This run uses the ASAP7 PDK with modified .lib files. The gates' delay, capacitance and power values were changed, so the results differ from those of the original ASAP7. The other PDK files (.lef, .gds, wire RC) are unchanged.

[src/rtl/gpio_bank_ctrl.sv]
// Two-bank memory-mapped GPIO controller.
// - Pad outputs come straight from the OUT/OE registers.
// - Pad inputs pass through a 2-flop synchroniser.
// - Selected pin edges set sticky IRQ_STAT bits, cleared by writing 1 (W1C).
// - The level interrupt is the OR of enabled status bits, registered.
module gpio_bank_ctrl #(
   parameter int b0_bw = 8,
   parameter int b1_bw = 8,
   parameter int aw    = 4
) (
   input  logic              clk,
   input  logic              rst_n,
   input  logic              req_i,
   input  logic              we_i,
   input  logic [aw-1:0]     addr_i,
   input  logic [31:0]       wdata_i,
   output logic [31:0]       rdata_o,
   output logic              ack_o,
   output logic [b0_bw-1:0]  b0_data_o,
   output logic [b0_bw-1:0]  b0_oe_o,
   input  logic [b0_bw-1:0]  b0_data_i,
   output logic [b1_bw-1:0]  b1_data_o,
   output logic [b1_bw-1:0]  b1_oe_o,
   input  logic [b1_bw-1:0]  b1_data_i,
   output logic              irq_o
);

   localparam int TW = b0_bw + b1_bw;

   localparam logic [aw-1:0] A_B0_OUT   = aw'(4'd0);
   localparam logic [aw-1:0] A_B0_OE    = aw'(4'd1);
   localparam logic [aw-1:0] A_B0_IN    = aw'(4'd2);
   localparam logic [aw-1:0] A_B1_OUT   = aw'(4'd3);
   localparam logic [aw-1:0] A_B1_OE    = aw'(4'd4);
   localparam logic [aw-1:0] A_B1_IN    = aw'(4'd5);
   localparam logic [aw-1:0] A_IRQ_EN   = aw'(4'd6);
   localparam logic [aw-1:0] A_IRQ_STAT = aw'(4'd7);
   localparam logic [aw-1:0] A_EDGE_SEL = aw'(4'd8);

   logic [b0_bw-1:0] r_b0_out;
   logic [b0_bw-1:0] r_b0_oe;
   logic [b1_bw-1:0] r_b1_out;
   logic [b1_bw-1:0] r_b1_oe;
   logic [TW-1:0]    r_irq_en;
   logic [TW-1:0]    r_irq_stat;
   logic [TW-1:0]    r_edge_sel;
   logic [TW-1:0]    r_sync1;
   logic [TW-1:0]    r_sync2;
   logic [TW-1:0]    r_prev;
   logic             r_ack;
   logic [31:0]      r_rdata;
   logic             r_irq;

   logic             w_wr;
   logic             w_rd;
   logic [TW-1:0]    w_rise;
   logic [TW-1:0]    w_fall;
   logic [TW-1:0]    w_set;
   logic [TW-1:0]    w_clr;
   logic [TW-1:0]    w_stat_nxt;
   logic [31:0]      w_rdata;
   logic             w_unused_ok;

   assign w_wr = req_i & we_i;
   assign w_rd = req_i & ~we_i;

   // Upper write-data bits beyond the widest field are intentionally ignored.
   assign w_unused_ok = &{1'b0, wdata_i};

   // Edge detection against prev; set beats a same-cycle W1C on the same bit.
   always_comb begin
      w_rise = r_sync2 & ~r_prev;
      w_fall = ~r_sync2 & r_prev;
      w_set  = (w_rise & r_edge_sel) | (w_fall & ~r_edge_sel);
      if (w_wr && (addr_i == A_IRQ_STAT)) begin
         w_clr = wdata_i[TW-1:0];
      end else begin
         w_clr = '0;
      end
      w_stat_nxt = (r_irq_stat & ~w_clr) | w_set;
   end

   // Read mux: fields zero-extended into the low bits, unmapped indices read 0.
   always_comb begin
      w_rdata = 32'd0;
      if (w_rd) begin
         case (addr_i)
            A_B0_OUT:   w_rdata[b0_bw-1:0] = r_b0_out;
            A_B0_OE:    w_rdata[b0_bw-1:0] = r_b0_oe;
            A_B0_IN:    w_rdata[b0_bw-1:0] = r_sync2[b0_bw-1:0];
            A_B1_OUT:   w_rdata[b1_bw-1:0] = r_b1_out;
            A_B1_OE:    w_rdata[b1_bw-1:0] = r_b1_oe;
            A_B1_IN:    w_rdata[b1_bw-1:0] = r_sync2[TW-1:b0_bw];
            A_IRQ_EN:   w_rdata[TW-1:0]    = r_irq_en;
            A_IRQ_STAT: w_rdata[TW-1:0]    = r_irq_stat;
            A_EDGE_SEL: w_rdata[TW-1:0]    = r_edge_sel;
            default:    w_rdata            = 32'd0;
         endcase
      end else begin
         w_rdata = 32'd0;
      end
   end

   // Bus response: one-cycle ack after every request, read data only with ack.
   always_ff @(posedge clk or negedge rst_n) begin
      if (!rst_n) begin
         r_ack   <= 1'b0;
         r_rdata <= 32'd0;
      end else begin
         r_ack   <= req_i;
         r_rdata <= w_rdata;
      end
   end

   // Read/write configuration registers; writes to read-only or unmapped indices are dropped.
   always_ff @(posedge clk or negedge rst_n) begin
      if (!rst_n) begin
         r_b0_out   <= '0;
         r_b0_oe    <= '0;
         r_b1_out   <= '0;
         r_b1_oe    <= '0;
         r_irq_en   <= '0;
         r_edge_sel <= '0;
      end else if (w_wr) begin
         case (addr_i)
            A_B0_OUT:   r_b0_out   <= wdata_i[b0_bw-1:0];
            A_B0_OE:    r_b0_oe    <= wdata_i[b0_bw-1:0];
            A_B1_OUT:   r_b1_out   <= wdata_i[b1_bw-1:0];
            A_B1_OE:    r_b1_oe    <= wdata_i[b1_bw-1:0];
            A_IRQ_EN:   r_irq_en   <= wdata_i[TW-1:0];
            A_EDGE_SEL: r_edge_sel <= wdata_i[TW-1:0];
            default:    ;
         endcase
      end
   end

   // Two-flop synchroniser for the asynchronous pads, plus the prev stage for edge detection.
   always_ff @(posedge clk or negedge rst_n) begin
      if (!rst_n) begin
         r_sync1 <= '0;
         r_sync2 <= '0;
         r_prev  <= '0;
      end else begin
         r_sync1 <= {b1_data_i, b0_data_i};
         r_sync2 <= r_sync1;
         r_prev  <= r_sync2;
      end
   end

   // Sticky interrupt status; bits are set whether or not they are enabled.
   always_ff @(posedge clk or negedge rst_n) begin
      if (!rst_n) begin
         r_irq_stat <= '0;
      end else begin
         r_irq_stat <= w_stat_nxt;
      end
   end

   // Registered level interrupt, one cycle behind the status/enable registers.
   always_ff @(posedge clk or negedge rst_n) begin
      if (!rst_n) begin
         r_irq <= 1'b0;
      end else begin
         r_irq <= |(r_irq_stat & r_irq_en);
      end
   end

   assign ack_o     = r_ack;
   assign rdata_o   = r_rdata;
   assign irq_o     = r_irq;
   assign b0_data_o = r_b0_out;
   assign b0_oe_o   = r_b0_oe;
   assign b1_data_o = r_b1_out;
   assign b1_oe_o   = r_b1_oe;

endmodule

[config.mk]
export PLATFORM = asap7
export DESIGN_NAME = gpio_bank_ctrl
export DESIGN_NICKNAME = d
export VERILOG_FILES = /design/src/rtl/gpio_bank_ctrl.sv
export SDC_FILE = /design/constraint.sdc
export NUM_CORES = 1
export LEC_CHECK = 0
export BUFFER_PORTS_ARGS = -buffer_cell BUFx2_ASAP7_75t_R
export CAP_MARGIN = 15
export CORE_AREA = 0.8 0.8 20.9 13.1
export CORNER = WC
export CTS_BUF_LIST = BUFx4_ASAP7_75t_R BUFx8_ASAP7_75t_R BUFx16f_ASAP7_75t_R
export CTS_CLUSTER_DIAMETER = 15
export DETAILED_ROUTE_END_ITERATION = 12
export DIE_AREA = 0 0 21.7 13.9
export GPL_TIMING_DRIVEN = 0
export PLACE_DENSITY = 0.69
export RECOVER_POWER = 50
export SLEW_MARGIN = 10
export SYNTH_ARGS = -nofsm -noshare
export SYNTH_HDL_FRONTEND = slang
export SYNTH_SLANG_ARGS = --single-unit
export TNS_END_PERCENT = 5
export WC_NLDM_LIB_FILES = /design/modified/asap7sc7p5t_AO_RVT_SS_nldm_211120.lib /design/modified/asap7sc7p5t_INVBUF_RVT_SS_nldm_220122.lib /design/modified/asap7sc7p5t_OA_RVT_SS_nldm_211120.lib /design/modified/asap7sc7p5t_SIMPLE_RVT_SS_nldm_211120.lib /design/modified/asap7sc7p5t_SEQ_RVT_SS_nldm_220123.lib
[constraint.sdc]
# times in ps, capacitances in fF
create_clock -name clk -period 500 [get_ports clk]
set_input_delay 100 -clock clk [delete_from_list [all_inputs] [get_ports clk]]
set_output_delay 100 -clock clk [all_outputs]
set_load 1 [all_outputs]
[asap7_excerpts/config.mk]
# Some lines of asap7/config.mk
# The design's config.mk overrides what is set with ?=.
export DONT_USE_CELLS          = *x1p*_ASAP7* *xp*_ASAP7*
export DONT_USE_CELLS          += SDF* ICG*
export IO_PLACER_H             ?= M4
export IO_PLACER_V             ?= M5
export MIN_ROUTING_LAYER       ?= M2
export MIN_CLK_ROUTING_LAYER   ?= M4
export MAX_ROUTING_LAYER       ?= M7
[asap7_excerpts/tech.lef]
# Some lines of asap7/lef/asap7_tech_1x_201209.lef
LAYER M2
  TYPE ROUTING ;
  DIRECTION HORIZONTAL ;
  WIDTH 0.018 ;
  PITCH 0.045 0.036 ;
END M2
LAYER M3
  TYPE ROUTING ;
  DIRECTION VERTICAL ;
  PITCH 0.036 ;
  WIDTH 0.018 ;
END M3
LAYER M4
  TYPE ROUTING ;
  DIRECTION HORIZONTAL ;
  PITCH 0.048 ;
  WIDTH 0.024 ;
END M4
LAYER M5
  TYPE ROUTING ;
  DIRECTION VERTICAL ;
  PITCH 0.048 ;
  WIDTH 0.024 ;
END M5
LAYER M6
  TYPE ROUTING ;
  DIRECTION HORIZONTAL ;
  PITCH 0.064 ;
  WIDTH 0.032 ;
END M6
LAYER M7
  TYPE ROUTING ;
  DIRECTION VERTICAL ;
  PITCH 0.064 ;
  WIDTH 0.032 ;
  TYPE ROUTING ;
  DIRECTION VERTICAL ;
END M7
# Some lines of asap7/lef/asap7sc7p5t_28_R_1x_220121a.lef
SITE asap7sc7p5t
  CLASS CORE ;
  SIZE 0.054 BY 0.270 ;
END asap7sc7p5t
[asap7_excerpts/setRC.tcl]
# Some lines of asap7/setRC.tcl
# Resistance in kohm and capacitance in fF, per um of wire. Final timing uses extracted values instead.
set_layer_rc -layer M2 -resistance 4.62311E-02 -capacitance 1.84542E-01
set_layer_rc -layer M3 -resistance 3.63251E-02 -capacitance 1.53955E-01
set_layer_rc -layer M4 -resistance 2.03083E-02 -capacitance 1.89434E-01
set_layer_rc -layer M5 -resistance 1.93005E-02 -capacitance 1.71593E-01
set_layer_rc -layer M6 -resistance 1.18619E-02 -capacitance 1.76146E-01
set_layer_rc -layer M7 -resistance 1.25311E-02 -capacitance 1.47030E-01
set_wire_rc -signal -resistance 3.23151E-02 -capacitance 1.73323E-01
set_wire_rc -clock -resistance 5.13971E-02 -capacitance 1.44549E-01
[asap7_excerpts/modified/cells.lib]
/* modified .lib (not the original values) */
/* An excerpt, not the whole library; the values are the modified ones that the flow read. Cells:
   for some kinds of gate, the type with the most total area after synthesis (run 1). It also covers
   part of the worst setup path after layout (run 1). Delay tables are given for some arcs of that
   path, cut to the rows and columns near its slews and loads. The other tables are samples, cut to
   their first index points. Units and nominal conditions, the same in each file, are given once.
   Everything else is left out. */
/* /design/modified/asap7sc7p5t_AO_RVT_SS_nldm_211120.lib (modified) */
library (asap7sc7p5t_AO_RVT_SS_nldm_211120) {
  delay_model : table_lookup;
  capacitive_load_unit (1,ff);
  leakage_power_unit : "1pW";
  time_unit : "1ps";
  voltage_unit : "1V";
  input_threshold_pct_fall : 50;
  input_threshold_pct_rise : 50;
  nom_voltage : 0.63;
  output_threshold_pct_fall : 50;
  output_threshold_pct_rise : 50;
  slew_lower_threshold_pct_fall : 10;
  slew_lower_threshold_pct_rise : 10;
  slew_upper_threshold_pct_fall : 90;
  slew_upper_threshold_pct_rise : 90;
  lu_table_template (delay_template_7x7_x1) {
    variable_1 : input_net_transition;
    variable_2 : total_output_net_capacitance;
  }
  cell (AO21x1_ASAP7_75t_R) {
    area : 0.08748;
    leakage_power () {
      value : 845.652;
    }
    pin (Y) {
      direction : output;
      function : "(A1 * A2) + (B)";
      max_capacitance : 46.08;
      timing () {
        related_pin : "A1";
        timing_sense : positive_unate;
        timing_type : combinational;
        cell_rise (delay_template_7x7_x1) {
          index_1 ("5, 10, 20");
          index_2 ("0.72, 1.44, 2.88");
          values ( \
            "31.3989, 38.0804, 50.3903", \
            "33.0057, 39.6911, 51.9992", \
            "36.1134, 42.7552, 55.0674" \
          );
        }
      }
    }
    pin (A1) {
      direction : input;
      capacitance : 0.679148;
      rise_capacitance : 0.679148;
      fall_capacitance : 0.669319;
    }
    pin (A2) {
      direction : input;
      capacitance : 0.697293;
      rise_capacitance : 0.696978;
      fall_capacitance : 0.697293;
    }
    pin (B) {
      direction : input;
      capacitance : 0.698466;
      rise_capacitance : 0.69345;
      fall_capacitance : 0.698466;
    }
  }
}
/* /design/modified/asap7sc7p5t_INVBUF_RVT_SS_nldm_220122.lib (modified) */
library (asap7sc7p5t_INVBUF_RVT_SS_nldm_211120) {
  lu_table_template (delay_template_7x7_x1) {
    variable_1 : input_net_transition;
    variable_2 : total_output_net_capacitance;
  }
  power_lut_template (power_template_7x7_x1) {
    variable_1 : input_transition_time;
    variable_2 : total_output_net_capacitance;
  }
  cell (BUFx2_ASAP7_75t_R) {
    area : 0.0729;
    leakage_power () {
      value : 848.655;
    }
    pin (Y) {
      direction : output;
      function : "A";
      max_capacitance : 92.16;
      timing () {
        related_pin : "A";
        timing_sense : positive_unate;
        timing_type : combinational;
        cell_rise (delay_template_7x7_x1) {
          index_1 ("40, 80, 160");
          index_2 ("1.44, 2.88");
          values ( \
            "31.5637, 36.1165", \
            "40.3284, 45.0094", \
            "52.4005, 57.3678" \
          );
        }
      }
    }
    pin (A) {
      direction : input;
      capacitance : 0.46598;
      rise_capacitance : 0.46598;
      fall_capacitance : 0.465865;
    }
  }
  cell (INVx1_ASAP7_75t_R) {
    area : 0.04374;
    leakage_power () {
      value : 615.227;
    }
    pin (Y) {
      direction : output;
      function : "!A";
      max_capacitance : 46.08;
      timing () {
        related_pin : "A";
        timing_sense : negative_unate;
        timing_type : combinational;
        cell_rise (delay_template_7x7_x1) {
          index_1 ("20, 40, 80");
          index_2 ("1.44, 2.88");
          values ( \
            "25.4366, 37.2308", \
            "34.0693, 46.8704", \
            "45.7219, 63.4035" \
          );
        }
      }
      internal_power () {
        related_pin : "A";
        rise_power (power_template_7x7_x1) {
          index_1 ("5, 10, 20");
          index_2 ("0.72, 1.44, 2.88");
          values ( \
            "0.116972, 0.118777, 0.120061", \
            "0.113628, 0.116202, 0.117715", \
            "0.109796, 0.111576, 0.113472" \
          );
        }
      }
    }
    pin (A) {
      direction : input;
      capacitance : 0.648218;
      rise_capacitance : 0.648218;
      fall_capacitance : 0.647485;
    }
  }
}
/* /design/modified/asap7sc7p5t_OA_RVT_SS_nldm_211120.lib (modified) */
library (asap7sc7p5t_OA_RVT_SS_nldm_211120) {
  lu_table_template (delay_template_7x7_x1) {
    variable_1 : input_net_transition;
    variable_2 : total_output_net_capacitance;
  }
  cell (OA21x2_ASAP7_75t_R) {
    area : 0.10206;
    leakage_power () {
      value : 1197.93;
    }
    pin (Y) {
      direction : output;
      function : "(A1 * B) + (A2 * B)";
      max_capacitance : 92.16;
      timing () {
        related_pin : "A1";
        timing_sense : positive_unate;
        timing_type : combinational;
        cell_rise (delay_template_7x7_x1) {
          index_1 ("5, 10");
          index_2 ("1.44, 2.88, 5.76");
          values ( \
            "27.4795, 32.7595, 41.9752", \
            "28.8728, 34.1601, 43.3788" \
          );
        }
      }
    }
    pin (A1) {
      direction : input;
      capacitance : 0.584826;
      rise_capacitance : 0.579497;
      fall_capacitance : 0.584826;
    }
    pin (A2) {
      direction : input;
      capacitance : 0.618933;
      rise_capacitance : 0.618933;
      fall_capacitance : 0.618045;
    }
    pin (B) {
      direction : input;
      capacitance : 0.606033;
      rise_capacitance : 0.606033;
      fall_capacitance : 0.599124;
    }
  }
}
/* /design/modified/asap7sc7p5t_SIMPLE_RVT_SS_nldm_211120.lib (modified) */
library (asap7sc7p5t_SIMPLE_RVT_SS_nldm_211120) {
  lu_table_template (delay_template_7x7_x1) {
    variable_1 : input_net_transition;
    variable_2 : total_output_net_capacitance;
  }
  power_lut_template (power_template_7x7_x1) {
    variable_1 : input_transition_time;
    variable_2 : total_output_net_capacitance;
  }
  cell (AND3x1_ASAP7_75t_R) {
    area : 0.08748;
    leakage_power () {
      value : 919.758;
    }
    pin (Y) {
      direction : output;
      function : "(A * B * C)";
      max_capacitance : 46.08;
      timing () {
        related_pin : "A";
        timing_sense : positive_unate;
        timing_type : combinational;
        cell_rise (delay_template_7x7_x1) {
          index_1 ("5, 10");
          index_2 ("0.72, 1.44, 2.88");
          values ( \
            "48.8681, 57.758, 73.1805", \
            "50.7127, 59.5502, 75.0168" \
          );
        }
      }
      internal_power () {
        related_pin : "C";
        rise_power (power_template_7x7_x1) {
          index_1 ("5, 10, 20");
          index_2 ("0.72, 1.44");
          values ( \
            "0.0702708, 0.0728821", \
            "0.0685938, 0.071147", \
            "0.0662577, 0.0686494" \
          );
        }
      }
    }
    pin (A) {
      direction : input;
      capacitance : 0.696808;
      rise_capacitance : 0.694748;
      fall_capacitance : 0.696808;
    }
    pin (B) {
      direction : input;
      capacitance : 0.649139;
      rise_capacitance : 0.649139;
      fall_capacitance : 0.63752;
    }
    pin (C) {
      direction : input;
      capacitance : 0.648136;
      rise_capacitance : 0.648136;
      fall_capacitance : 0.634271;
    }
  }
  cell (NAND2x1_ASAP7_75t_R) {
    area : 0.08748;
    leakage_power () {
      value : 530.348;
    }
    pin (Y) {
      direction : output;
      function : "(!A) + (!B)";
      max_capacitance : 46.08;
      timing () {
        related_pin : "A";
        timing_sense : negative_unate;
        timing_type : combinational;
        cell_rise (delay_template_7x7_x1) {
          index_1 ("5, 10");
          index_2 ("0.72, 1.44");
          values ( \
            "23.0972, 30.421", \
            "25.6342, 33.0209" \
          );
        }
      }
    }
    pin (A) {
      direction : input;
      capacitance : 0.878654;
      rise_capacitance : 0.878654;
      fall_capacitance : 0.847799;
    }
    pin (B) {
      direction : input;
      capacitance : 0.878222;
      rise_capacitance : 0.878134;
      fall_capacitance : 0.878222;
    }
  }
  cell (NOR2x1_ASAP7_75t_R) {
    area : 0.08748;
    leakage_power () {
      value : 689.79;
    }
    pin (Y) {
      direction : output;
      function : "(!A * !B)";
      max_capacitance : 46.08;
      timing () {
        related_pin : "A";
        timing_sense : negative_unate;
        timing_type : combinational;
        cell_rise (delay_template_7x7_x1) {
          index_1 ("5, 10, 20");
          index_2 ("0.72, 1.44");
          values ( \
            "14.7814, 19.7105", \
            "16.5114, 21.4771", \
            "19.5063, 24.5091" \
          );
        }
      }
    }
    pin (A) {
      direction : input;
      capacitance : 1.23167;
      rise_capacitance : 1.19615;
      fall_capacitance : 1.23167;
    }
    pin (B) {
      direction : input;
      capacitance : 1.25191;
      rise_capacitance : 1.25191;
      fall_capacitance : 1.24965;
    }
  }
  cell (OR3x1_ASAP7_75t_R) {
    area : 0.08748;
    leakage_power () {
      value : 865.253;
    }
    pin (Y) {
      direction : output;
      function : "(A) + (B) + (C)";
      max_capacitance : 46.08;
      timing () {
        related_pin : "A";
        timing_sense : positive_unate;
        timing_type : combinational;
        cell_rise (delay_template_7x7_x1) {
          index_1 ("5, 10");
          index_2 ("0.72, 1.44");
          values ( \
            "17.5182, 21.9562", \
            "19.1064, 23.5662" \
          );
        }
      }
    }
    pin (A) {
      direction : input;
      capacitance : 0.664507;
      rise_capacitance : 0.664507;
      fall_capacitance : 0.663611;
    }
    pin (B) {
      direction : input;
      capacitance : 0.618193;
      rise_capacitance : 0.610214;
      fall_capacitance : 0.618193;
    }
    pin (C) {
      direction : input;
      capacitance : 0.618823;
      rise_capacitance : 0.608013;
      fall_capacitance : 0.618823;
    }
  }
  cell (TIEHIx1_ASAP7_75t_R) {
    area : 0.04374;
    leakage_power () {
      value : 0.507834;
    }
    pin (H) {
      direction : output;
      function : "1";
    }
  }
}
/* /design/modified/asap7sc7p5t_SEQ_RVT_SS_nldm_220123.lib (modified) */
library (asap7sc7p5t_SEQ_RVT_SS_nldm_220123) {
  lu_table_template (delay_template_7x7) {
    variable_1 : input_net_transition;
    variable_2 : total_output_net_capacitance;
  }
  power_lut_template (passive_power_template_7x1) {
    variable_1 : input_transition_time;
  }
  cell (DFFASRHQNx1_ASAP7_75t_R) {
    area : 0.37908;
    leakage_power () {
      value : 2402.63;
    }
    pin (QN) {
      direction : output;
      function : "IQN";
      max_capacitance : 46.08;
      timing () {
        related_pin : "CLK";
        timing_sense : non_unate;
        timing_type : rising_edge;
        cell_fall (delay_template_7x7) {
          index_1 ("5, 10, 20");
          index_2 ("1.44, 2.88, 5.76");
          values ( \
            "100.462, 116.361, 139.377", \
            "102.538, 118.44, 141.44", \
            "106.657, 122.565, 145.575" \
          );
        }
      }
    }
    pin (CLK) {
      direction : input;
      capacitance : 0.377564;
      rise_capacitance : 0.377564;
      fall_capacitance : 0.377055;
      internal_power () {
        when : "(!D * !RESETN * !SETN * !QN)";
        rise_power (passive_power_template_7x1) {
          index_1 ("5, 10");
          values ( \
            "0.233495, 0.231766" \
          );
        }
      }
    }
    pin (D) {
      direction : input;
      capacitance : 0.459196;
      rise_capacitance : 0.459196;
      fall_capacitance : 0.453873;
    }
    pin (RESETN) {
      direction : input;
      capacitance : 0.612502;
      rise_capacitance : 0.612502;
      fall_capacitance : 0.609927;
    }
    pin (SETN) {
      direction : input;
      capacitance : 0.892977;
      rise_capacitance : 0.892977;
      fall_capacitance : 0.892533;
    }
    ff (IQN,IQNN) {
      clear : "!SETN";
      clocked_on : "CLK";
      next_state : "!D";
      preset : "!RESETN";
    }
  }
}
Results with the modified .lib:
# [Word level (Yosys, flattened, before mapping)]
# Index checks and enable logic that the tools add are counted.
[totals] elab_cells=49 register_bits=162 out_inout_bits=66 in_bits=56
[op_classes] mux=4 n_eq_ne=8 reduce_logical=9 n_bitwise=15
[ops] cell="bitwise AND 16 bit" count=6
[ops] cell="one-hot mux 8 bit (9 select lines)" count=1
[ops] cell="inverter 16 bit" count=4
[ops] cell="2-to-1 mux 16 bit" count=2
[ops] cell="bitwise OR 16 bit" count=2
[ops] cell="one-hot mux 8 bit (3 select lines)" count=1
[ops] cell="== test 4 x 3 -> 1 bit (second input constant)" count=4
[ops] cell="OR reduction 16 bit" count=1
[ops] cell="AND reduction 2 bit" count=6
[ops] cell="== test 4 x 2 -> 1 bit (second input constant)" count=2
[ops] cell="== test 4 x 1 -> 1 bit (second input constant)" count=1
[ops] cell="== test 4 bit (second input constant)" count=1
[ops] cell="logical NOT 4 bit" count=1
[ops] cell="bitwise AND 1 bit" count=2
[ops] cell="logical AND 1 bit" count=1
[ops] cell="inverter 1 bit" count=1

# [Logic depth before layout (Yosys ltp)]
# Gate-level depths: netlist (run 1).
[depth] ltp_word=6 depth_mapped=9 mapped_depth_nobuf=5

# [Worst setup path before layout (run 1)]
# Ideal clock, no wire load.
[synth_timing] path_kind="input to register" from="input port addr_i[2]" to="register r_b1_oe[6], in the netlist b1_oe_o[6]" setup_time_ps=37.7 n_path_buf=4 cell_stages=9 setup_slack_ps=53.0 arrival_ps=409.3 required_ps=462.3 cell_sequence="BUFx3 INVx2 OR4x1 BUFx3 OR2x4 BUFx3 BUFx3 NAND2x1 OA21x2"
[synth_via] elab_chain_cells=2
[synth_lines] item="start, declared" line_no="15" text="input logic [aw-1:0] addr_i,"
[synth_lines] item="== test 4 x 3 -> 1 bit" line_no="125" text="case (addr_i)"
[synth_lines] item="AND reduction 2 bit (no source line)"
[synth_lines] item="end signal, assigned" line_no="129" text="A_B1_OE: r_b1_oe <= wdata_i[b1_bw-1:0];"
[synth_lines] item="end, declared" line_no="43" text="logic [b1_bw-1:0] r_b1_oe;"
# Every way passes these cells.
# A chain may end at the register's enable or synchronous reset.

# [Final worst setup path (run 1)]
[layout_timing] from="register r_b0_oe[5], in the netlist b0_oe_o[5]" to="output port b0_oe_o[5]"
[layout_rtl] item="start, declared" line_no="41" text="logic [b0_bw-1:0] r_b0_oe;"
[layout_rtl] item="start signal, assigned" line_no="127" text="A_B0_OE: r_b0_oe <= wdata_i[b0_bw-1:0];"
[layout_rtl] item="end, declared" line_no="20" text="output logic [b0_bw-1:0] b0_oe_o,"
# No word-level cell between the ends.

# [Use of the excerpt's cells after synthesis (run 1)]
[synth_cell_usage] lib_cell="DFFASRHQNx1" count=146 total_area_um2=55.346
[synth_cell_usage] lib_cell="INVx1" count=117 total_area_um2=5.118
[synth_cell_usage] lib_cell="AND3x1" count=41 total_area_um2=3.587
[synth_cell_usage] lib_cell="NOR2x1" count=36 total_area_um2=3.149
[synth_cell_usage] lib_cell="OA21x2" count=29 total_area_um2=2.960
[synth_cell_usage] lib_cell="AO21x1" count=30 total_area_um2=2.624
[synth_cell_usage] lib_cell="NAND2x1" count=30 total_area_um2=2.624
[synth_cell_usage] lib_cell="BUFx2" count=31 total_area_um2=2.260
[synth_cell_usage] lib_cell="OR3x1" count=20 total_area_um2=1.750
[synth_cell_usage] lib_cell="TIEHIx1" count=1 total_area_um2=0.044
[synth_cell_usage] lib_cell="types not in the excerpt (18)" count=135 total_area_um2=16.315
[synth_cell_usage] lib_cell="total" count=616 total_area_um2=95.776

# [Worst setup path after layout (run 1), arc by arc]
# Loads are pin plus wire capacitance. Wire resistance can move a delay away from a plain table lookup.
[layout_path_start] path_kind="register to output" launch_clk_at_ps=128.8
[layout_arcs] lib_cell="DFFASRHQNx1" arc="CLK->QN" edge_in_out="rise->fall" wire_delay_in_ps=0.0 input_slew_ps=17.1 output_load_fF=2.76 arc_delay_ps=119.9 t_out_ps=248.7
[layout_arcs] lib_cell="INVx1" arc="A->Y" edge_in_out="fall->rise" wire_delay_in_ps=0.2 input_slew_ps=66.1 output_load_fF=1.50 arc_delay_ps=42.3 t_out_ps=291.2
[layout_arcs] lib_cell="BUFx2" arc="A->Y" edge_in_out="rise->rise" wire_delay_in_ps=0.3 input_slew_ps=50.5 output_load_fF=1.27 arc_delay_ps=33.3 t_out_ps=324.8
[layout_path_end] arrival_ps=325.0 required_ps=400.0 setup_slack_ps=75.0

Results with the modified .lib:
==> qor.tcl, run 1 <==
set qor(report.power.total_uw) 795
set qor(tritoncts) {done}
set qor(outcome) {complete, no violations}
set qor(gpl.final_weighted_congestion) 0.576
set qor(filler_cell_count) 1267
set qor(worst-setup-path-type) {reg2out}
set qor(cts_setup_buffers) 0
set qor(cp.buffers_inverters) 2
set qor(detailroute.via_count) 6749
set qor(cellLeakagePower_nw) 652
set qor(routed_wirelength_um) 2200
set qor(drt_iter0_drc) 185
set qor(globalRoute.totalOverflow) 0
set qor(ys_seq_elements) 146
set qor(setup_viol) 0
set qor(slew_headroom_pct) 18.5
set qor(synth_area_per_cell_um2) 0.155
set qor(routed_length_on_m3_um) 937
set qor(critical_path_peak_fanout) 3
set qor(m4_wire_len_um) 274
set qor(start_point_of_the_critical_path) {b0_oe_o[5]}
set qor(hp-class) {in2reg}
set qor(routed_via_density) 6.67
set qor(timing.final.max_slew_violations) 0
set qor(skew_ps) 10.4
set qor(placement_rows) 45
set qor(post-route-min-period_ps) 425
set qor(timing.critical_path.slowest_stage_cell) {DFFASRHQNx1_ASAP7_75t_R}
set qor(later_pin_clock_latency_in_the_skew_report_ps) 131
set qor(yosys_warnings) 1
set qor(detail_route.wl_per_cell_um) 2.18
set qor(port_buffers) 77
set qor(synth_cell_types) 28
set qor(worstSetupEndpointType) {primary output}
set qor(yosysSeqAreaShare_pct) 57.8
set qor(synth-async-reset-ratio_pct) 100
set qor(post_layout_nonfiller_instances) 1012
set qor(layout_worst_path_cycle_share_pct) 85.0
set qor(layout-area-overhead-vs-synth_pct) 25.8
set qor(pin_count_of_the_biggest_net_entering_global_routing) 53
set qor(diode_count) 0
set qor(place.detailed.instances) 945
set qor(ios) 122
set qor(worst_path_cell_trace) {INVx1, BUFx2}
set qor(depth_of_the_cts_h_tree) 4
set qor(critPathRequiredTime_ps) 400
set qor(die_w_um) 21.7
set qor(start_util_pct) 39.2
set qor(grt_pass1_vias) 5841
set qor(clock_tree.root_cell) {BUFx4_ASAP7_75t_R}
set qor(finish.net_count) 967
set qor(rsz_0062_raised_after_global_routing) {no}
set qor(groute.usage.overall_pct) 9.09
set qor(cts.reportedPaths.clkPinSlew_ps) 17
set qor(drt_drc_violations_left) 0
set qor(tightest_slew_ps) 261
set qor(crit_family) {flip-flops}
set qor(wl_m2_um) 915
set qor(floorplan.die_area_um2) 302
set qor(timing.fmax_mhz) 2350
set qor(post_cts_resized) 0
set qor(drt_pass1_iterations) 4
set qor(cts_buffer_depth) 2
set qor(synthCells) 616
set qor(cts.sinks) 146
set qor(timing.hold.worst.start) {b1_data_i[3]}
set qor(post_route_cells_drive_above_1_share_pct) 32.4
set qor(synth_ff_type) {DFFASRHQNx1_ASAP7_75t_R}
set qor(power_density_nw_per_um2) 6600
set qor(syn_area_um2) 95.8
set qor(grt_first_pass_wirelength_um) 3310
set qor(dieHeight_um) 13.9
set qor(critical_path.max_stage_delay_ps) 120
set qor(drt.antenna.violating_nets) 0
set qor(fp.coreArea_um2) 244
set qor(cts_bufs_inserted) 17
set qor(cp_data_arrival_time_ps) 325
set qor(timing.rr.start) {b1_data_o[6]}
set qor(drv_cap) 0
set qor(critPathLaunchType) {flop}
set qor(vdd_drop_max_v) 0.00267
set qor(dp.final_hpwl_um) 1630
set qor(finalHoldViolations) 0
==> synth_stat cells, types with 15 or more instances <==
library cell             number  area, um^2
OR3x1_ASAP7_75t_R            20        1.75
NOR2x1_ASAP7_75t_R           36        3.15
AND3x1_ASAP7_75t_R           41        3.59
BUFx3_ASAP7_75t_R            16        1.40
OA22x2_ASAP7_75t_R           20        2.92
OA21x2_ASAP7_75t_R           29        2.96
AOI21x1_ASAP7_75t_R          18        2.10
BUFx2_ASAP7_75t_R            31        2.26
NAND2x1_ASAP7_75t_R          30        2.62
OA222x2_ASAP7_75t_R          15        2.62
DFFASRHQNx1_ASAP7_75t_R     146        55.3
INVx1_ASAP7_75t_R           117        5.12
AO21x1_ASAP7_75t_R           30        2.62
==> through the flow <==
stage / util [%] / TNS, ps / hold WS [ps] / area, um^2 / worst slack, ps
finish: 49.4 / 0 / 9.01 / 120 / 75.0
global route: 49.4 / 0 / 2.63 / 120 / 50.6
CTS: 49.6 / 0 / 3.64 / 121 / 71.2
detailed placement: 45.8 / -70.7 / 80.0 / 112 / -10.4
global placement: 45.5 / -67.7 / 79.6 / 111 / -10.3
floorplan: - / 0 / 68.4 / 103 / 53.0
==> power breakdown <==
part / switching, mW / internal [mW]
clock: 0.101 / 0.229
sequential: 0.0353 / 0.293
combinational: 0.0582 / 0.0784
total: 0.194 / 0.600
==> sequential cells by signal (all words and copies together), names as in the netlist <==
register and count:
r_irq_en 16, r_prev 16, r_irq_stat 16, r_sync2 16, b0_oe_o 8, b0_data_o 8
ack_o 1, rdata_o 16, b1_data_o 8, r_edge_sel 16, b1_oe_o 8, r_sync1 16
irq_o 1
==> tightest hold or removal path, delay by kind of cell <==
kind,cells,cell delay [ps]
buffers and inverters,3,64
==> cell usage in the layout, fill, tap and decap left out, drive strengths merged <==
| cell type | n |
|---|---|
| AND2 | 14 |
| AND3 | 41 |
| AND4 | 4 |
| AO21 | 38 |
| AOI21 | 18 |
| BUF | 193 |
| DFFASRHQN | 146 |
| INV | 125 |
| NAND2 | 31 |
| NOR2 | 40 |
| OA21 | 29 |
| OA211 | 3 |
| OA22 | 20 |
| OA222 | 15 |
| OAI22 | 9 |
| OR2 | 4 |
| OR3 | 20 |
| OR4 | 10 |
| TIEHI | 146 |
| TIELO | 16 |
==> cell type report <==
cell class              count  area [um^2]  share of cell area, %
inverters                 119         5.23                   4.35
plain buffers              53         4.45                   3.69
tie cells                 162         7.09                   5.88
flip-flops and latches    146         55.3                   45.9
clock buffers              24         6.24                   5.18
repair buffers            116         8.47                   7.03
clock inverters             6        0.350                  0.290
well taps                  90         2.62                   2.18
multi-input cells         296         30.7                   25.5
==> metal layers <==
metal / GRT usage, % / share of wire, %
M7: 0 / 0
M6: 0 / 0
M5: 3.25 / 3.5
M4: 3.03 / 12
M3: 15.0 / 43
M2: 23.9 / 42
==> path summary, 6_finish.rpt <==
| kind | to | cells past startpoint | slack (ps) |
|---|---|---|---|
| max | b0_oe_o[5] | 2 | 75 |
| min | r_sync1[11] | 3 | 9 |
| max reg2reg | rdata_o[6] | 5 | 122 |
| min reg2reg | r_sync2[6] | 1 | 75 |
| max in group asynchronous | r_sync2[6] | 5 | 88 |
| min in group asynchronous | r_sync2[2] | 3 | 54 |
==> timing repair <==
item                                    in CTS  in global routing
hold buffers                                37                  0
endpoints found under the setup margin       0                  0
hold endpoints to repair                    71                  0
==> cells by family (layout without fill, tap and decap cells) <==
group / after synthesis / after routing / share of synthesized area, %
buffers and inverters: 172 / 318 / 10.1
AND/OR/NAND/NOR: 164 / 164 / 15.6
flip-flops: 146 / 146 / 57.8
AO/OA/AOI/OAI: 132 / 132 / 16.4
other: 2 / 162 / 0.0913
Power figures use the tool's default switching activity.
==> run 2, diff against run 1 <==
Clock period 500 ps to 440 ps, I/O delays scaled along.
Results with the modified .lib:
==> run 2 against run 1 <==
Flip-flop and latch count unchanged. Wire length grew 1.4%. First-iteration DRC count grew 5.4%. Sequential power up 14%. Die area is the same. Non-clock buffer count up 31. Register-to-register slack got worse by 62 ps. Via count grew 2.6%. Setup slack worse by 72 ps. Cell count is 3.1% higher.
==> qor.tcl, run 2 (same netlist as run 1, synthesis figures left out) <==
set qor(worstSetupEndpointType) {flop}
set qor(rrSetupSlack_ps) 59 ;# -62 ps
set qor(drt_iter0_drc) 195 ;# +5.4%
set qor(critical_path.max_stage_delay_ps) 100 ;# -20 ps
set qor(cts_setup_buffers) 0 ;# unchanged
set qor(grt_first_pass_wirelength_um) 3360 ;# +1.4%
set qor(detail_route.wl_per_cell_um) 2.14 ;# -1.6%
set qor(cts_bufs_inserted) 17 ;# unchanged
set qor(layout-area-overhead-vs-synth_pct) 28.1
set qor(ios) 122 ;# unchanged
set qor(cellLeakagePower_nw) 666 ;# +2.0%
set qor(post_cts_hold_buffer_count) 62 ;# +68%
set qor(placedInstanceArea_um2) 112 ;# unchanged
set qor(cp.buffers_inverters) 5 ;# +3
set qor(hp-class) {in2reg}
set qor(routed_wirelength_um) 2240 ;# +1.4%
set qor(placement_rows) 45 ;# unchanged
set qor(layout.cell_area.non_filler_um2) 123 ;# +1.9%
set qor(port_buffers) 77 ;# unchanged
set qor(rsz_0062_raised_after_global_routing) {no}
set qor(setup_viol) 0 ;# unchanged
set qor(post_route_cells_drive_above_1_share_pct) 34.6 ;# +2.2 points
set qor(worst-r2r-cell-count) 5 ;# unchanged
set qor(cts.reportedPaths.clkPinSlew_ps) 17 ;# about the same
set qor(later_pin_clock_latency_in_the_skew_report_ps) 131 ;# about the same
set qor(pin_count_of_the_biggest_net_entering_global_routing) 55 ;# +3.8%
set qor(dp.final_hpwl_um) 1630 ;# unchanged
set qor(timing.final.max_slew_violations) 0 ;# unchanged
set qor(gpl.final_weighted_congestion) 0.576 ;# unchanged
set qor(crit_family) {simple AND/OR/NAND/NOR gates}
set qor(min_delay_path_depth) 2 ;# -1
set qor(diode_count) 0 ;# unchanged
set qor(tritoncts) {done}
set qor(post-route-min-period_ps) 437
set qor(worst-setup-path-type) {in2reg}
set qor(vdd_drop_max_v) 0.00304 ;# +14%
set qor(cts_buffer_depth) 2 ;# unchanged
set qor(slew_headroom_pct) 16.0 ;# -2.4 points
set qor(layout_worst_path_cycle_share_pct) 99.4
set qor(die_w_um) 21.7 ;# unchanged
set qor(critPathLaunchType) {input pin}
set qor(drt_drc_violations_left) 0 ;# unchanged
set qor(timing.critical_path.slowest_stage_cell) {NOR2x2_ASAP7_75t_R}
set qor(dieHeight_um) 13.9 ;# unchanged
set qor(final_common_cell) {BUFx2_ASAP7_75t_R}
set qor(routed_length_on_m3_um) 954 ;# +1.8%
set qor(timing.critical_path.mode_cell) {BUFx2_ASAP7_75t_R}
set qor(drt_pass1_iterations) 3 ;# -1
set qor(timing.hold.worst.start) {wdata_i[8]}
set qor(cp_data_arrival_time_ps) 514 ;# +189 ps
set qor(start_util_pct) 39.2 ;# unchanged
set qor(wl_m2_um) 920 ;# +0.55%
set qor(power_density_nw_per_um2) 7390 ;# +12%
set qor(timing.final.ws_setup_ps) 2.79 ;# -72.3 ps
set qor(tightest_slew_ps) 269 ;# +7.82 ps
set qor(critPathRequiredTime_ps) 517 ;# +117 ps
set qor(layout_common_cells) {177 x BUFx2_ASAP7_75t_R, 146 x DFFASRHQNx1_ASAP7_75t_R, 146 x TIEHIx1_ASAP7_75t_R}
set qor(depth_of_the_cts_h_tree) 4 ;# unchanged
set qor(routed_via_density) 6.64 ;# -0.47%
set qor(critical_path_peak_fanout) 10 ;# +7
set qor(detailroute.via_count) 6923 ;# +2.6%
set qor(fp.coreArea_um2) 244 ;# unchanged
set qor(drv_cap) 0 ;# unchanged
set qor(clock_tree.root_cell) {BUFx4_ASAP7_75t_R}
set qor(timing.rr.start) {b1_data_o[6]}
set qor(m4_wire_len_um) 285 ;# +4.0%
set qor(skew_ps) 10.5 ;# +0.0477 ps
set qor(detailedPlace.worstSlack_ps) -58.4 ;# -48.0 ps
set qor(drt.antenna.violating_nets) 0 ;# unchanged
set qor(holdWs_ps) 5.20 ;# -3.81 ps
set qor(floorplan.die_area_um2) 302 ;# unchanged
set qor(grt_pass1_vias) 5959 ;# +2.0%
set qor(groute.usage.overall_pct) 9.20 ;# +0.10 points
set qor(cts.sinks) 146 ;# unchanged
set qor(post_layout_nonfiller_instances) 1043 ;# +3.1%
set qor(worst_hold_path.endpoint) {r_irq_en[8]}
set qor(timing.fmax_mhz) 2290
set qor(finish.net_count) 998 ;# +3.2%
set qor(outcome) {complete, no violations}
set qor(place.detailed.instances) 945 ;# unchanged
set qor(finalHoldViolations) 0 ;# unchanged
set qor(worst_path_cell_trace) {BUFx2, BUFx2, BUFx2, BUFx6f, NAND2x2, NOR2x2, BUFx4f, AOI21x1, OR3x1}
set qor(globalRoute.totalOverflow) 0 ;# unchanged
set qor(worst_r2r_endpoint) {rdata_o[6]}
[run 2: cell types whose count changed in the layout (fill, tap and decap cells not counted), sizes merged]
| cell | before | now |
|---|---|---|
| BUF | 193 | 224 |
[run 2: worst register-to-register path, stage delays in order, from the launching register on]
cell	delay, ps
DFFASRHQNx1_ASAP7_75t_R	124
NAND2x1_ASAP7_75t_R	50
OA211x2_ASAP7_75t_R	43
OA21x2_ASAP7_75t_R	30
OR4x1_ASAP7_75t_R	33
AND3x1_ASAP7_75t_R	61
[run 2: worst max path at each step]
stage,from,to,slack [ps],cells past startpoint
after CTS,req_i,r_irq_stat[5],17,9
after global routing,req_i,r_irq_stat[5],2,9
after global placement,req_i,r_irq_stat[5],-58,7
after floorplan,addr_i[2],b1_oe_o[6],5,9
final,req_i,r_irq_stat[7],3,9
after detailed placement,req_i,r_irq_stat[5],-58,7
[run 2: per-stage QoR]
step	utilization [%]	power [mW]	setup TNS, ps
after detailed placement	45.8	0.528	-2302
after floorplan	-	0.482	0
after global routing	50.3	0.934	0
final	50.3	0.907	0
after CTS	50.4	0.911	0
after global placement	45.5	0.526	-2407
[run 2: metal layers]
layer  global-route usage [%]  share of wire [%]
M2                       24.1                 41
M3                       15.4                 43
M4                       3.02                 13
M5                       3.19                3.4
M6                          0                  0
M7                          0                  0
[run 2: cell type report]
type / instances / area (um^2)
buffer: 53 / 4.45
clock buffer: 24 / 6.24
clock inverter: 6 / 0.350
fill: 1280 / 121
inverter: 119 / 5.23
multi-input combinational: 296 / 30.7
sequential: 146 / 55.3
tap: 90 / 2.62
tie: 162 / 7.09
timing repair buffer: 147 / 10.7
[run 2: power breakdown]
part	internal (mW)	leakage, nW	switching (mW)
sequential	0.332	222	0.0402
combinational	0.0920	380	0.0671
clock	0.260	63.5	0.114
==> run 3, diff against run 2 <==
Settings changed: PLACE_DENSITY 0.69 to unset.
Results with the modified .lib:
==> run 3 against run 2 <==
Hold slack gained 13 ps. Core utilization grew 0.054 points. First-iteration DRC count grew 5.1%. Cell count grew 0.38%. Cell area grew 0.11%. Critical path type unchanged. Die area is the same. Via count grew 1.2%.
==> qor.tcl, run 3 (same netlist as run 1, synthesis figures left out) <==
set qor(outcome) {complete, no violations}
set qor(worst-r2r-cell-count) 5 ;# unchanged
set qor(post-route-min-period_ps) 439 ;# +1.59 ps
set qor(timing.fmax_mhz) 2280 ;# -0.36%
set qor(drt.antenna.violating_nets) 0 ;# unchanged
set qor(skew_ps) 9.09 ;# -1.38 ps
set qor(drv_cap) 0 ;# unchanged
set qor(rrSetupSlack_ps) 68 ;# +9 ps
set qor(fp.coreArea_um2) 244 ;# unchanged
set qor(hp-class) {in2reg}
set qor(setup_viol) 0 ;# unchanged
set qor(wl_m2_um) 958 ;# +4.1%
set qor(filler_cell_count) 1342 ;# +4.8%
set qor(holdWs_ps) 17.7 ;# +12.5 ps
set qor(depth_of_the_cts_h_tree) 4 ;# unchanged
set qor(cts.sinks) 146 ;# unchanged
set qor(start_util_pct) 39.2 ;# unchanged
set qor(layout_worst_path_cycle_share_pct) 99.7 ;# +0.36 points
set qor(cts_buffer_depth) 2 ;# unchanged
set qor(routed_wirelength_um) 2280 ;# +2.0%
set qor(final_common_cell) {BUFx2_ASAP7_75t_R}
set qor(vdd_drop_max_v) 0.00263 ;# -14%
set qor(power_density_nw_per_um2) 7370 ;# -0.27%
set qor(later_pin_clock_latency_in_the_skew_report_ps) 131 ;# about the same
set qor(floorplan.die_area_um2) 302 ;# unchanged
set qor(cts_setup_buffers) 0 ;# unchanged
set qor(globalRoute.totalOverflow) 0 ;# unchanged
set qor(placement_rows) 45 ;# unchanged
set qor(worst_path_cell_trace) {BUFx2, BUFx2, BUFx2, BUFx6f, NAND2x2, NOR2x2, BUFx4f, AOI21x1, OR3x1}
set qor(critPathRequiredTime_ps) 519 ;# +2 ps
set qor(ios) 122 ;# unchanged
set qor(drt_drc_violations_left) 0 ;# unchanged
set qor(groute.usage.overall_pct) 9.49 ;# +0.30 points
set qor(detail_route.wl_per_cell_um) 2.18 ;# +1.6%
set qor(worst-setup-path-type) {in2reg}
set qor(cp_data_arrival_time_ps) 517 ;# +3 ps
set qor(dp.final_hpwl_um) 1660 ;# +1.5%
set qor(drt_iter0_drc) 205 ;# +5.1%
set qor(gpl.final_weighted_congestion) 0.563 ;# -2.3%
set qor(worstSetupEndpointType) {flop}
set qor(timing.critical_path.mode_cell) {BUFx2_ASAP7_75t_R}
set qor(worst_setup_path_endpoint) {r_irq_stat[6]}
set qor(grt_first_pass_wirelength_um) 3450 ;# +2.7%
set qor(tightest_slew_ps) 310 ;# +41.6 ps
set qor(timing.rr.start) {b1_data_o[2]}
set qor(layout_common_cells) {181 x BUFx2_ASAP7_75t_R, 146 x DFFASRHQNx1_ASAP7_75t_R, 146 x TIEHIx1_ASAP7_75t_R}
set qor(fin_util_pct) 50.3 ;# +0.054 points
set qor(cellLeakagePower_nw) 667 ;# +0.22%
set qor(routed_via_density) 6.69 ;# +0.78%
set qor(rsz_0062_raised_after_global_routing) {no}
set qor(critPathLaunchType) {input pin}
set qor(finalHoldViolations) 0 ;# unchanged
set qor(die_w_um) 21.7 ;# unchanged
set qor(cts_bufs_inserted) 17 ;# unchanged
set qor(tritoncts) {done}
set qor(start_point_of_the_critical_path) {req_i}
set qor(detailroute.via_count) 7004 ;# +1.2%
set qor(timing.final.max_slew_violations) 0 ;# unchanged
set qor(layout-area-overhead-vs-synth_pct) 28.3
set qor(m4_wire_len_um) 277 ;# -2.8%
set qor(post_cts_resized) 0
set qor(post_route_cells_drive_above_1_share_pct) 34.9 ;# +0.27 points
set qor(port_buffers) 77 ;# unchanged
set qor(critical_path_peak_fanout) 10 ;# unchanged
set qor(drt_pass1_iterations) 4 ;# +1
set qor(timing.critical_path.slowest_stage_cell) {NOR2x2_ASAP7_75t_R}
set qor(pin_count_of_the_biggest_net_entering_global_routing) 55 ;# unchanged
set qor(clock_tree.root_cell) {BUFx4_ASAP7_75t_R}
set qor(diode_count) 0 ;# unchanged
set qor(cts.reportedPaths.clkPinSlew_ps) 17 ;# about the same
set qor(routed_length_on_m3_um) 974 ;# +2.1%
set qor(dieHeight_um) 13.9 ;# unchanged
set qor(worst_r2r_endpoint) {rdata_o[2]}
set qor(finish.net_count) 1001 ;# +0.30%
set qor(grt_pass1_vias) 6165 ;# +3.5%
set qor(slew_headroom_pct) 3.06 ;# -13 points
set qor(critical_path.max_stage_delay_ps) 102 ;# +2 ps
set qor(post_cts_hold_buffer_count) 67 ;# +8.1%
## run 3: changes by cell type in the layout (fill, tap and decap cells not counted)
cell	previous run	this run
BUFx2_ASAP7_75t_R	177	181
BUFx4_ASAP7_75t_R	5	3
INVx2_ASAP7_75t_R	8	9
INVx3_ASAP7_75t_R	0	1
BUFx8_ASAP7_75t_R	4	3
INVx4_ASAP7_75t_R	0	1
## run 3: routing by layer
| layer | up-vias | GRT usage (%) | part of all wire (%) |
|---|---|---|---|
| M5 | 0 | 3.12 | 3.0 |
| M7 | - | 0 | 0 |
| M1 | 2478 | - | - |
| M2 | 3920 | 24.3 | 42 |
| M6 | 0 | 0 | 0 |
| M3 | 507 | 15.9 | 43 |
| M4 | 99 | 3.96 | 12 |
## run 3: worst min-delay path by stage
stage | start | to | depth (start not counted) | slack (ps)
2_1_floorplan | rst_n | ack_o | 0 | 56
3_5_place_dp | r_sync1[6] | r_sync2[6] | 1 | 80
4_1_cts | wdata_i[8] | r_irq_en[8] | 2 | 1
3_3_place_gp | r_sync1[7] | r_sync2[7] | 1 | 80
5_1_grt | b0_data_i[7] | r_sync1[7] | 4 | 11
6_report | b0_data_i[7] | r_sync1[7] | 4 | 18
## run 3: metrics by stage
stage          setup slack [ps]  setup TNS [ps]  instance area, um^2  power, mW  instances
2_1_floorplan              4.96               0                  103      0.482        776
3_3_place_gp              -59.4           -2871                  111      0.527        943
3_5_place_dp              -61.4           -2398                  112      0.529        945
4_1_cts                    13.4               0                  123      0.911       1043
5_1_grt                    4.15               0                  123      0.935       1047
6_report                   1.20               0                  123      0.906       1047
## run 3: area by class of cell
type / instances / area (um^2) / share of cell area, %
Sequential cell: 146 / 55.3 / 45.0
Multi-Input combinational cell: 296 / 30.7 / 25.0
Timing Repair Buffer: 150 / 10.9 / 8.90
Tie cell: 162 / 7.09 / 5.77
Clock buffer: 22 / 5.96 / 4.85
Inverter: 119 / 5.23 / 4.26
Buffer: 53 / 4.45 / 3.62
Tap cell: 90 / 2.62 / 2.14
Clock inverter: 9 / 0.569 / 0.463
## run 3: where the power goes
part           switching (mW)  leakage, nW  total [mW]  internal, mW
Sequential             0.0398          222       0.372         0.332
Clock                   0.120         64.1       0.374         0.253
Combinational          0.0668          381       0.159        0.0922
Total                   0.227          667       0.906         0.678
## run 3: critical path, delay by kind of cell
family,cells,cell delay [ps]
simple gates,3,229
buf+inv,5,154
compound gates,1,34
